**src/rtl/riscv_wb_arbiter.sv**
```systemverilog
// Register-file write-port arbiter: pipeline writeback (port 0) always wins, secondary
// producers share idle cycles round-robin, and a starvation counter requests a bubble.
module riscv_wb_arbiter #(
    parameter int XLEN         = 32,
    parameter int NUM_SEC      = 2,
    parameter int STARVE_LIMIT = 8
) (
    input  logic                    clk,
    input  logic                    rst_n,
    input  logic                    p0_valid,
    input  logic [4:0]              p0_rd,
    input  logic [XLEN-1:0]         p0_data,
    input  logic [NUM_SEC-1:0]      sec_valid,
    input  logic [5*NUM_SEC-1:0]    sec_rd,
    input  logic [XLEN*NUM_SEC-1:0] sec_data,
    output logic [NUM_SEC-1:0]      sec_ready,
    output logic                    stall_req,
    output logic                    rf_we,
    output logic [4:0]              rf_waddr,
    output logic [XLEN-1:0]         rf_wdata
);

    localparam int PW = (NUM_SEC > 1) ? $clog2(NUM_SEC) : 1;
    localparam int CW = $clog2(STARVE_LIMIT + 1);

    logic [PW-1:0]      r_rr_ptr;
    logic [CW-1:0]      r_wait_cnt;
    logic               r_rf_we;
    logic [4:0]         r_rf_waddr;
    logic [XLEN-1:0]    r_rf_wdata;

    logic               w_found;
    logic [NUM_SEC-1:0] w_grant;
    logic [PW-1:0]      w_next_ptr;
    logic [4:0]         w_sec_rd;
    logic [XLEN-1:0]    w_sec_data;

    // Pass 0 scans rr_ptr..NUM_SEC-1, pass 1 wraps to the lowest valid index.
    always_comb begin
        w_found    = 1'b0;
        w_grant    = '0;
        w_next_ptr = r_rr_ptr;
        w_sec_rd   = '0;
        w_sec_data = '0;
        if (rst_n && !p0_valid) begin
            for (int p = 0; p < 2; p++) begin
                for (int i = 0; i < NUM_SEC; i++) begin
                    if (!w_found && sec_valid[i] && (p == 1 || i >= int'(r_rr_ptr))) begin
                        w_found    = 1'b1;
                        w_grant[i] = 1'b1;
                        w_sec_rd   = sec_rd[5*i +: 5];
                        w_sec_data = sec_data[XLEN*i +: XLEN];
                        w_next_ptr = (i == NUM_SEC - 1) ? '0 : PW'(i + 1);
                    end
                end
            end
        end
    end

    always_ff @(posedge clk or negedge rst_n) begin
        if (!rst_n) begin
            r_rf_we    <= 1'b0;
            r_rr_ptr   <= '0;
            r_wait_cnt <= '0;
        end else begin
            if (p0_valid) begin
                r_rf_we <= (p0_rd != 5'd0);
            end else if (w_found) begin
                r_rf_we <= (w_sec_rd != 5'd0);
            end else begin
                r_rf_we <= 1'b0;
            end

            if (w_found) begin
                r_rr_ptr <= w_next_ptr;
            end

            if (|sec_valid && !w_found) begin
                if (r_wait_cnt != CW'(STARVE_LIMIT)) begin
                    r_wait_cnt <= r_wait_cnt + 1'b1;
                end
            end else begin
                r_wait_cnt <= '0;
            end
        end
    end

    // Address/data are don't-care while rf_we is low, so they carry no reset.
    always_ff @(posedge clk) begin
        if (p0_valid) begin
            r_rf_waddr <= p0_rd;
            r_rf_wdata <= p0_data;
        end else if (w_found) begin
            r_rf_waddr <= w_sec_rd;
            r_rf_wdata <= w_sec_data;
        end
    end

    assign sec_ready = w_grant;
    assign stall_req = (r_wait_cnt == CW'(STARVE_LIMIT));
    assign rf_we     = r_rf_we;
    assign rf_waddr  = r_rf_waddr;
    assign rf_wdata  = r_rf_wdata;

    a_no_p0_during_stall: assert property (@(posedge clk) disable iff (!rst_n)
        stall_req |-> !p0_valid);
    a_ready_onehot: assert property (@(posedge clk) disable iff (!rst_n)
        $onehot0(sec_ready));

endmodule

```
**config.mk**
```make
export PLATFORM = asap7
export DESIGN_NAME = riscv_wb_arbiter
export DESIGN_NICKNAME = d
export VERILOG_FILES = /design/src/rtl/riscv_wb_arbiter.sv
export SDC_FILE = /design/constraint.sdc
export NUM_CORES = 1
export LEC_CHECK = 0
export ABC_AREA = 1
export BUFFER_PORTS_ARGS = -buffer_cell BUFx2_ASAP7_75t_R
export CAP_MARGIN = 25
export CORE_MARGIN = 1
export CORE_UTILIZATION = 47
export CORNER = BC
export CTS_CLUSTER_SIZE = 14
export DETAILED_ROUTE_END_ITERATION = 16
export MAX_ROUTING_LAYER = M5
export PLACE_DENSITY = 0.82
export REMOVE_ABC_BUFFERS = 1
export SLEW_MARGIN = 0
export SYNTH_ARGS = -nofsm -noshare
export SYNTH_HDL_FRONTEND = slang
export SYNTH_SLANG_ARGS = --single-unit
```
**constraint.sdc**
```tcl
# times in ps, capacitances in fF
create_clock -name clk -period 210 [get_ports clk]
set_input_delay 10.5 -clock clk [delete_from_list [all_inputs] [get_ports clk]]
set_output_delay 10.5 -clock clk [all_outputs]
set_load 2 [all_outputs]
```
* After elaboration in Yosys (flattened, before gate mapping) *
Index checks and enable logic that the tools add are counted.

word-level totals
  register bits after elaboration = 43
  word-level logic and storage cells = 61
  output and inout port bits = 41

cells by class
  equality and inequality tests = 3
  $lt $le $gt $ge = 1
  reduce and logical (&&, ||, !) cells = 17
  mux-type cells = 34
  $add $sub $neg = 1

operators with widths
  kind                                                              number
  32-bit 2-to-1 mux                                                 7
  5-bit 2-to-1 mux                                                  7
  1-bit 2-to-1 mux                                                  17
  5-bit nonzero test                                                2
  4-bit 2-to-1 mux                                                  2
  1-bit logical AND                                                 6
  1-bit logical NOT                                                 5
  4-bit by 1-bit adder with 4-bit output (second input constant)    1
  4-bit equality test (second input constant)                       1
  4-bit != test (second input constant)                             1
  4-bit nonzero test                                                1
  3-bit AND reduction                                               1
  2-bit 2-to-1 mux                                                  1
  2-bit by 1-bit != test with 1-bit output (second input constant)  1
  2-bit nonzero test                                                1
  2-bit OR reduction                                                1
  1-bit greater-or-equal comparator (first input constant)          1

* Depth between registers and ports, before layout *
Gate-level depths: netlist of run 1.

  depth in word-level cells = 19
  gate-level depth with buffers = 7
  gate-level depth less buffers = 6

* Worst setup path before layout of run 1 *
OpenSTA, ideal clock, no wires.

  kind = flip-flop to flip-flop
  from = register r_rr_ptr
  to = register r_rf_wdata[4], in the netlist rf_wdata[4]
  slack = 51.4 ps
  required time = 195.6 ps
  arrival time = 144.2 ps
  cell stages (with the launch flop) = 7
  path buffers = 1
  library setup time = 14.4 ps
  cells stage by stage = DFFASRHQNx1 INVx1 AOI21x1 AND2x4 BUFx6f AOI21x1 AOI22x1

on the way
  cells in the longest elaborated chain, start to end = 18
  elaborated cells between the ends (all ways) = 24
  those cells by class = order compare (1); mux (15); reduce/logical (8)

ends and longest elaborated chain
  element                                RTL line  source
  start: declaration                     26        logic [PW-1:0] r_rr_ptr;
  start signal: assignment               75        r_rr_ptr <= w_next_ptr;
  1-bit greater-or-equal comparator (*)  --
  1-bit logical AND (*)                  48        if (!w_found && sec_valid[i] && (p == 1 || i >= int'(r_rr_ptr))) begin
  1-bit 2-to-1 mux                       48
  1-bit 2-to-1 mux                       45        if (rst_n && !p0_valid) begin
  1-bit logical NOT                      48
  1-bit logical AND                      48
  1-bit 2-to-1 mux                       48
  1-bit 2-to-1 mux                       45
  [2 not listed]                         --
  1-bit 2-to-1 mux                       48
  1-bit 2-to-1 mux                       45
  1-bit logical NOT                      48
  1-bit logical AND                      48
  32-bit 2-to-1 mux                      48
  32-bit 2-to-1 mux                      45
  32-bit 2-to-1 mux                      93        end else if (w_found) begin
  32-bit 2-to-1 mux                      90        if (p0_valid) begin
  end signal: assignment                 92        r_rf_wdata <= p0_data;
  end signal: assignment                 95        r_rf_wdata <= w_sec_data;
  end: declaration                       30        logic [XLEN-1:0] r_rf_wdata;

Every way passes the cells marked *; elsewhere a longest branch is shown, timed or not. The select of a mux whose other input is x is not followed.
A chain may end at the register's enable or synchronous reset.

* Final worst setup path of run 1 *
  from = register r_rr_ptr
  to = output sec_ready[0]

on the way
  cells in the longest elaborated chain, start to end = 12

ends and longest elaborated chain
  element                                RTL line  source
  1-bit greater-or-equal comparator (*)  --
  1-bit logical AND (*)                  48
  1-bit 2-to-1 mux (*)                   48
  1-bit 2-to-1 mux                       45
  1-bit logical NOT                      48
  1-bit logical AND                      48
  1-bit 2-to-1 mux                       48
  1-bit 2-to-1 mux                       45
  1-bit logical NOT                      48
  1-bit logical AND                      48
  1-bit 2-to-1 mux (*)                   48
  2-bit 2-to-1 mux (*)                   45
  end: declaration                       16        output logic [NUM_SEC-1:0] sec_ready,

Marks and branches as above.

==> results of run 1 <==
metal layers:
layer,global-route usage [%],part of all wire [%]
M7,-,0
M6,-,0
M5,5.87,8.2
M4,4.89,9.9
M3,20.7,51
M2,21.3,31
cell type report:
| cell class | count | share of cell area, % |
|---|---|---|
| Clock buffer | 8 | 1.23 |
| Inverter | 50 | 3.53 |
| Multi-Input combinational cell | 150 | 30.5 |
| Sequential cell | 43 | 20.8 |
| Tap cell | 64 | 2.98 |
| Tie cell | 6 | 0.418 |
| Timing Repair Buffer | 345 | 40.5 |
power groups by stage:
stage	Clock, W	Sequential, W	Combinational [W]
6_report	0.000185	0.000373	0.000373
5_1_grt	0.000192	0.000375	0.000389
4_1_cts	0.000184	0.000372	0.000327
3_5_place_dp	0	0.000381	0.000270
3_3_place_gp	0	0.000381	0.000267
2_1_floorplan	0	0.000379	0.000156
repair_timing:
item | CTS | global route
endpoints found under the hold margin | 44 | 38
setup buffers | 0 | 0
hold buffers | 104 | 76
endpoints found under the setup margin | 0 | 0
cells by family after synthesis:
kind of cell / share of synthesized area [%]
AO/OA/AOI/OAI: 39.7
buffers and inverters: 14.1
flip-flops: 34.8
AND/OR/NAND/NOR: 11.3
other: 0.116
layout by cell type, fill, tap and decap left out:
cell	netlist	layout
BUFx2	1	342
AOI22x1	64	64
INVx1	48	48
AOI21x1	38	38
DFFHQNx1	37	37
NAND3x1	11	11
NAND2x1	9	9
NOR2x1	8	8
BUFx3	2	7
DFFASRHQNx1	6	6
TIEHIx1	1	6
OAI21x1	5	5
AND3x1	4	4
AO21x1	3	3
OA21x2	3	3
INVx2	2	2
AND2x4	2	2
BUFx6f	6	2
NOR2x2	1	1
AND4x1	1	1
AND2x2	1	1
BUFx12	0	1
BUFx4	1	1
sequential cells by signal (all words and copies together), names as in the netlist:
| signal | count |
|---|---|
| r_rr_ptr | 1 |
| r_wait_cnt | 4 |
| rf_waddr | 5 |
| rf_wdata | 32 |
| rf_we | 1 |
critical path, stage by stage (launching register included):
cell and delay, ps:
DFFASRHQNx1 49, INVx1 12, AOI21x1 13, AND2x4 38, BUFx2 27
stage by stage:
stage	total power (W)	worst slack, ps	cell area (sq um)	TNS [ps]	cells
finish	0.000931	9.85	62.7	0	666
global route	0.000956	1.04	62.7	0	666
CTS	0.000883	13.4	57.2	0	590
detailed placement	0.000652	49.9	48.8	0	478
global placement	0.000649	51.5	48.8	0	478
floorplan	0.000535	-12.7	34.7	-63.5	249
worst paths after layout:
check	from	slack, ps	cells past startpoint	endpoint
worst min register to register	rf_waddr[3]$_DFFE_PP_	36	1	rf_waddr[3]$_DFFE_PP_
worst max-delay path	r_rr_ptr$_DFFE_PN0P_	10	4	sec_ready[0]
worst min-delay path	sec_rd[3]	-2	5	rf_waddr[3]$_DFFE_PP_
worst max register to register	r_rr_ptr$_DFFE_PN0P_	24	10	rf_we$_DFF_PN0_
max in group asynchronous	rst_n	185	5	r_wait_cnt[2]$_DFFE_PN0P_
min in group asynchronous	rst_n	7	5	rf_we$_DFF_PN0_
==> qor.csv, run 1 <==
metric;value;unit
status;complete, but fails checks;
violated checks;hold timing;
worst-case clock buffer depth;2;
Multi-input gate area;19.1;sq um
area leader, netlist;DFFHQNx1;
P_leak;34.3;nW
GRT Residual Overflow;0;
CP max FO;34;
initial DRC count;61;
unique cell type count in the Yosys netlist;25;
Final Util;81.5;%
clock sinks;43;
Yosys warning total;1;
Synth top area share;28.7;%
Final min period;200;ps
Post-synth ARST share;14.0;%
max_cap viols;0;
Post-synth top cells;AOI22x1 (64), INVx1 (48), AOI21x1 (38), DFFHQNx1 (37), NAND3x1 (11);
FF+latch area;13.1;sq um
switching share of power;33.3;%
vias per cell;6.02;
# nets final;717;
crit path DAT;190;ps
fin crit share;95.3;%
Max Slew Vio Count;0;
# fillers;309;
diode count;0;
clock transition at the registers of the reported paths;30;ps
Worst Tran Pin Value;110;ps
most frequent cell after synthesis;AOI22x1;
mapped cell area;37.6;sq um
gr usage total;14.0;%
GP Congestion;0.572;
DR WL/cell;1.88;um
Gate Count Post-Synth;262;
top cells by area, synth;DFFHQNx1 (29%), AOI22x1 (25%), AOI21x1 (12%), DFFASRHQNx1 (6.1%), INVx1 (5.6%);
DRC;0;
P_sw;0.000310;W
WS Path Type;flip-flop to primary output;
Pwr Density;14800;mW/mm^2
largest net degree at the start of global routing;35;
Layout area overhead;67.0;%
number of global-route vias before repair;3628;
dominant synthesized flop cell;DFFHQNx1;
RSZ-0062 raised after global routing;false;
router iterations before antenna repair;4;
Root Driver;BUFx2;
WL M3;634;um
Die Y;10.9;um
Die ar.;120;sq um
Syn Area/Cell;0.143;sq um
wire length on M2;389;um
Max-slew headroom;65.7;%
Clock power frac;19.8;%
Final setup viols;0;
Starting Density;48.8;%
residual antenna-violating net count after detailed routing;0;
die width;10.9;um
Worst Hold Class;input port to flip-flop;
cell-internal power;0.000620;W
Sequential Power Share;40.1;%
I/O pin count;157;
CP required;200;ps
combinational fraction of design power;40.1;%
Inserted Clock Buffers;5;
CP Capture Type;primary output;
VDD IR max;0.00424;V
core area;77.0;sq um
CP Launch Type;flip-flop;
TritonCTS clock tree;done;
CTS resizes;0;
clock latency on the worst-skew pair;39;ps
first-pass GRT wire length;1.69;mm
Seq cells post-synth;43;
M4 WL post-DR;124;um
DP HPWL;703;um
routed vias;4011;
clk_skew;1.61;ps
sequential fraction of the synthesis area;34.8;%
port bufs;156;
achievable frequency;5000;MHz
FP Rows;32;
layout cell share with drive strength beyond 1;60.1;%
final hold viol count;1;
H-Tree Depth;2;
WL final;1.25;mm
Hold Slack;-1.56;ps
Note: power is estimated with default switching activity, not from simulation.
==> run 2, diff against run 1 <==
--- a/config.mk
+++ b/config.mk
@@ -13,9 +13,9 @@
 export CORNER = BC
 export CTS_CLUSTER_SIZE = 14
 export DETAILED_ROUTE_END_ITERATION = 16
-export MAX_ROUTING_LAYER = M5
 export PLACE_DENSITY = 0.82
 export REMOVE_ABC_BUFFERS = 1
+export SETUP_SLACK_MARGIN = 40.0
 export SLEW_MARGIN = 0
 export SYNTH_ARGS = -nofsm -noshare
 export SYNTH_HDL_FRONTEND = slang
==> run 2 against run 1 <==
Effect of this change:
- maximum frequency increased by 17%
- total power down 3.0%
- the flow now finishes without violations
- clock-buffer cell count decreased by 3
- combinational power up 3%
- sequential power about the same
==> qor.csv, run 2 (same netlist as run 1, synthesis figures left out) <==
metric;value;unit
TritonCTS clock tree;done;
commonest cells after routing, fill and taps aside;BUFx2 (360), AOI22x1 (64), INVx1 (49);
clk_skew;3.56;ps
router iterations before antenna repair;4;
CP required;243;ps
GRT Residual Overflow;0;
diode count;0;
Starting Density;48.8;%
clock latency on the worst-skew pair;40;ps
number of global-route vias before repair;3749;
port bufs;156;
WS Path Type;flip-flop to flip-flop;
DP HPWL;729;um
RSZ-0062 raised after global routing;true;
FF+latch area;13.1;sq um
clock sinks;43;
vias per cell;6.07;
Die ar.;120;sq um
residual antenna-violating net count after detailed routing;0;
Die Y;10.9;um
Layout area overhead;75.6;%
largest net degree at the start of global routing;22;
setup_tns;0;ps
Multi-input gate area;19.5;sq um
P_leak;37.1;nW
pre-CTS setup slack;49.8;ps
crit path DAT;204;ps
core area;77.0;sq um
DR WL/cell;1.90;um
WL final;1.34;mm
Final setup viols;0;
Max-slew headroom;77.2;%
Worst Tran Pin Value;72.9;ps
Root Driver;BUFx2;
# fillers;295;
fin crit share;81.5;%
final worst setup slack;38.9;ps
first-pass GRT wire length;1.74;mm
die width;10.9;um
Pwr Density;13700;mW/mm^2
VDD IR max;0.00470;V
DRC;0;
gr usage total;11.2;%
Final min period;171;ps
final hold viol count;0;
layout cell share with drive strength beyond 1;62.2;%
I/O pin count;157;
CP Capture Type;flip-flop;
initial DRC count;67;
H-Tree Depth;2;
clock transition at the registers of the reported paths;30;ps
max_cap viols;0;
FP Rows;32;
worst-case clock buffer depth;2;
CP Launch Type;flip-flop;
achievable frequency;5840;MHz
Worst Hold Class;input port to flip-flop;
# nets final;753;
number of flip-flops in the largest register;32;
routed vias;4260;
Max Slew Vio Count;0;
CP max FO;16;
Inserted Clock Buffers;5;
commonest non-fill, non-tap cell in the layout;BUFx2;
GP Congestion;0.540;
status;finished clean;
run 2: cell types whose count changed in the layout (fill, tap and decap cells not counted):
cell,change
INVx3,+2
BUFx6f,+4
BUFx3,+10
BUFx2,+18
AND2x6,+2
BUFx12,-1
BUFx4,-1
BUFx12f,+1
INVx1,+1
run 2: through the flow:
step / hold WS, ps / power [W] / utilization (%) / cells / area [sq um]
final: 0.978 / 0.000902 / 85.7 / 702 / 66.0
after global routing: 1.00 / 0.000925 / 85.7 / 702 / 66.0
after global placement: 15.2 / 0.000650 / 63.5 / 478 / 48.9
after detailed placement: 15.2 / 0.000653 / 63.5 / 478 / 48.9
after CTS: -18.6 / 0.000841 / 74.6 / 592 / 57.5
after floorplan: -6.40 / 0.000535 / - / 249 / 34.7
run 2: area by class of cell:
class                           instances  share of cell area (%)
Clock inverter                          3                   0.287
Sequential cell                        43                    19.8
Tap cell                               64                    2.83
Inverter                               50                    3.36
Tie cell                                6                   0.398
Clock buffer                            5                   0.553
Multi-Input combinational cell        152                    29.6
Timing Repair Buffer                  379                    43.2
run 2: power breakdown:
group | switching (W) | internal (W) | leakage [nW] | total (W)
logic | 0.000181 | 0.000202 | 30.4 | 0.000383
registers | 0.0000315 | 0.000342 | 6.34 | 0.000374
clock network | 0.000106 | 0.0000391 | 0.332 | 0.000146
total | 0.000319 | 0.000584 | 37.1 | 0.000902
run 2: repair_timing:
action | 4_1_cts | 5_1_grt
resized for setup | 2 | 4
setup endpoints to repair | 2 | 9
setup buffers | 2 | 12
pin swaps | 1 | 2
gates cloned | 2 | 0
hold buffers | 102 | 98
hold endpoints to repair | 43 | 37
run 2: path summary, 6_finish.rpt:
| path | startpoint | to | slack (ps) | cells after the start |
|---|---|---|---|---|
| setup / recovery | r_rr_ptr$_DFFE_PN0P_ | rf_wdata[28]$_DFFE_PP_ | 39 | 7 |
| hold / removal | sec_rd[8] | rf_waddr[3]$_DFFE_PP_ | 1 | 5 |
| setup reg to reg | r_rr_ptr$_DFFE_PN0P_ | rf_wdata[28]$_DFFE_PP_ | 39 | 7 |
| hold reg to reg | rf_waddr[3]$_DFFE_PP_ | rf_waddr[3]$_DFFE_PP_ | 36 | 1 |
| max in group asynchronous | rst_n | r_wait_cnt[2]$_DFFE_PN0P_ | 186 | 5 |
| min in group asynchronous | rst_n | r_wait_cnt[1]$_DFFE_PN0P_ | 9 | 5 |
run 2: worst max-delay path, cell delays in order (launching register included):
cell and delay, ps:
DFFASRHQNx1 51, INVx1 13, AOI21x1 18, AND2x6 23, BUFx12f 16, AOI21x1 11
AOI22x1 12, BUFx2 15
run 2: per-layer routing:
layer  global-route usage (%)  up-vias  wire, um  part of all wire [%]
M3                       22.6      342       687                    51
M2                       21.8     2172       407                    30
M7                          0        -         0                     0
M1                          -     1656         -                     -
M5                       5.80        0        93                   7.0
M6                          0        0         0                     0
M4                       4.69       90       146                    11
==> run 3, diff against run 2 <==
--- a/config.mk
+++ b/config.mk
@@ -5,11 +5,11 @@
 export SDC_FILE = /design/constraint.sdc
 export NUM_CORES = 1
 export LEC_CHECK = 0
-export ABC_AREA = 1
+export ABC_AREA = 0
 export BUFFER_PORTS_ARGS = -buffer_cell BUFx2_ASAP7_75t_R
 export CAP_MARGIN = 25
 export CORE_MARGIN = 1
-export CORE_UTILIZATION = 47
+export CORE_UTILIZATION = 45
 export CORNER = BC
 export CTS_CLUSTER_SIZE = 14
 export DETAILED_ROUTE_END_ITERATION = 16
==> constraint.sdc (replaced) <==
# times in ps, capacitances in fF
create_clock -name clk -period 166 [get_ports clk]
set_input_delay 8.3 -clock clk [delete_from_list [all_inputs] [get_ports clk]]
set_output_delay 8.3 -clock clk [all_outputs]
set_load 2 [all_outputs]
==> run 3 against run 2 <==
Effect of this change:
- wire length decreased by 18%
- highest routed layer unchanged
- via count decreased by 14%
- sequential power increased by 21%
- clock-buffer cell count increased by 2
- core utilization decreased by 4.4 points
- critical path type is now flip-flop to primary output
- combinational power increased by 11%
- die area decreased by 9.0%
- the run now ends with setup timing unresolved
- global-route usage increased by 0.87 points
- flip-flop and latch count unchanged
- worst setup slack got worse by 45 ps
- area after synthesis decreased by 15%
==> qor.csv, run 3 <==
metric;value;unit
Largest stage delay, worst path;52;ps
max_cap viols;0;
commonest cells after routing, fill and taps aside;BUFx2 (249), INVx1 (42), DFFHQNx1 (37);
Die Y;10.4;um
Worst Hold Class;input port to flip-flop;
CP Launch Type;flip-flop;
CP max stage cell;DFFASRHQNx1;
mapped cell area;32.0;sq um
number of global-route vias before repair;3639;
I/O pin count;157;
commonest non-fill, non-tap cell in the layout;BUFx2;
Synth top area share;33.7;%
WS Path Type;flip-flop to primary output;
residual antenna-violating net count after detailed routing;0;
H-Tree Depth;2;
clock sinks;43;
router iterations before antenna repair;4;
Hold Slack;1.57;ps
Final Util;81.2;%
wire length on M2;351;um
fin crit share;104;%
Worst Tran Pin Value;40.6;ps
GP Congestion;0.556;
core area;67.8;sq um
Post-synth top cells;INVx1 (42), DFFHQNx1 (37), AO222x2 (34), OA21x2 (33), OR2x2 (33);
CP Capture Type;primary output;
TritonCTS clock tree;done;
Die ar.;109;sq um
Worst R2R Path Depth;6;
flop-to-flop setup slack;-5;ps
Final min period;172;ps
achievable frequency;5800;MHz
total power;0.00107;W
CP max FO;3;
Crit path top cell by count;BUFx6f;
clock latency on the worst-skew pair;40;ps
Post-synth ARST share;14.0;%
violated checks;setup timing;
Starting Density;47.3;%
P_leak;33.0;nW
M4 WL post-DR;139;um
unique cell type count in the Yosys netlist;26;
Root Driver;BUFx2;
Yosys warning total;1;
clock transition at the registers of the reported paths;30;ps
Final setup viols;34;
DP HPWL;711;um
# nets final;620;
Layout area overhead;71.9;%
Max-slew headroom;87.3;%
Hold Path Depth;5;
vias per cell;6.50;
crit path DAT;164;ps
GRT Residual Overflow;0;
RSZ-0062 raised after global routing;true;
die width;10.4;um
Gate Count Post-Synth;235;
top cells by area, synth;DFFHQNx1 (34%), AO222x2 (19%), OA21x2 (11%), OR2x2 (9.0%), DFFASRHQNx1 (7.1%);
DR WL/cell;1.95;um
Pwr Density;19400;mW/mm^2
diode count;0;
number of flip-flops in the largest register;32;
initial DRC count;30;
CP required;158;ps
VDD IR max;0.00516;V
WL final;1.10;mm
area leader, netlist;DFFHQNx1;
largest net degree at the start of global routing;22;
WL M3;518;um
clk_skew;3.26;ps
FP Rows;30;
Inserted Clock Buffers;5;
Seq cells post-synth;43;
gr usage total;12.1;%
worst-case clock buffer depth;2;
DRC;0;
port bufs;156;
status;complete, but fails checks;
Max Slew Vio Count;0;
most frequent cell after synthesis;INVx1;
final worst setup slack;-6.44;ps
sequential fraction of the synthesis area;40.8;%
dominant synthesized flop cell;DFFHQNx1;
Syn Area/Cell;0.136;sq um
Critical Path, Cell by Cell;NAND2x1 > AND4x2 > BUFx6f > BUFx6f;
pre-CTS setup slack;1.66;ps
routed vias;3674;
first-pass GRT wire length;1.68;mm
layout cell share with drive strength beyond 1;77.4;%
final hold viol count;0;
run 3: area by class of cell:
class,instances,area [sq um]
Timing Repair Buffer,275,21.9
Multi-Input combinational cell,130,15.6
Sequential cell,43,13.1
Fill cell,286,12.7
Inverter,43,1.91
Tap cell,60,1.75
Clock buffer,7,0.510
Tie cell,6,0.262
Clock inverter,1,0.0729
run 3: logic make-up (layout without fill, tap and decap cells):
logic type,Yosys count,after routing,synth area share (%)
AOI/OAI and AO/OA,80,80,34.3
xor gates and xnor gates,2,2,1.00
buffers and inverters,61,326,10.5
DFF,43,43,40.8
other,1,6,0.136
and+or+nand+nor,48,48,13.3
run 3: worst paths after layout:
kind | start | to
setup / recovery | r_rr_ptr$_DFFE_PN0P_ | sec_ready[1]
hold / removal | sec_valid[0] | r_wait_cnt[0]$_DFFE_PN0P_
setup reg to reg | r_rr_ptr$_DFFE_PN0P_ | rf_wdata[12]$_DFFE_PP_
hold reg to reg | rf_wdata[18]$_DFFE_PP_ | rf_wdata[18]$_DFFE_PP_
max in group asynchronous | rst_n | rf_we$_DFF_PN0_
min in group asynchronous | rst_n | r_wait_cnt[1]$_DFFE_PN0P_
run 3: where the power goes:
part | switching, W | internal, W | total [W] | leakage [nW]
Clock | 0.000131 | 0.0000598 | 0.000191 | 0.353
Sequential | 0.0000177 | 0.000435 | 0.000452 | 6.19
Combinational | 0.000167 | 0.000260 | 0.000426 | 26.5
Total | 0.000316 | 0.000754 | 0.00107 | 33.0
run 3: layer usage:
| metal | vias to the layer above | part of all wire (%) | GRT usage, % |
|---|---|---|---|
| M6 | 0 | 0 | 0 |
| M5 | 0 | 8.3 | 6.26 |
| M7 | - | 0 | 0 |
| M2 | 1866 | 32 | 23.6 |
| M3 | 337 | 47 | 24.6 |
| M4 | 90 | 13 | 4.69 |
| M1 | 1381 | - | - |
run 3: repair_timing:
action / 4_1_cts / 5_1_grt
endpoints found under the setup margin: 43 / 44
endpoints found under the hold margin: 44 / 0
setup buffers: 13 / 1
gates resized for setup: 24 / 7
hold buffers: 89 / 0
gates cloned: 3 / 1
pin swaps: 4 / 1
run 3: worst max-delay path, delay by kind of cell (launching register included):
kind	cells	cell delay (ps)
buf+inv	2	28
flops	1	52
simple gates	2	42
run 3: through the flow:
step	instance area, sq um	instances	TNS [ps]
CTS	54.7	563	-92.2
global placement	45.2	450	0
detailed placement	45.2	450	0
floorplan	30.8	222	-1440
global route	55.1	565	-186
finish	55.1	565	-82.9
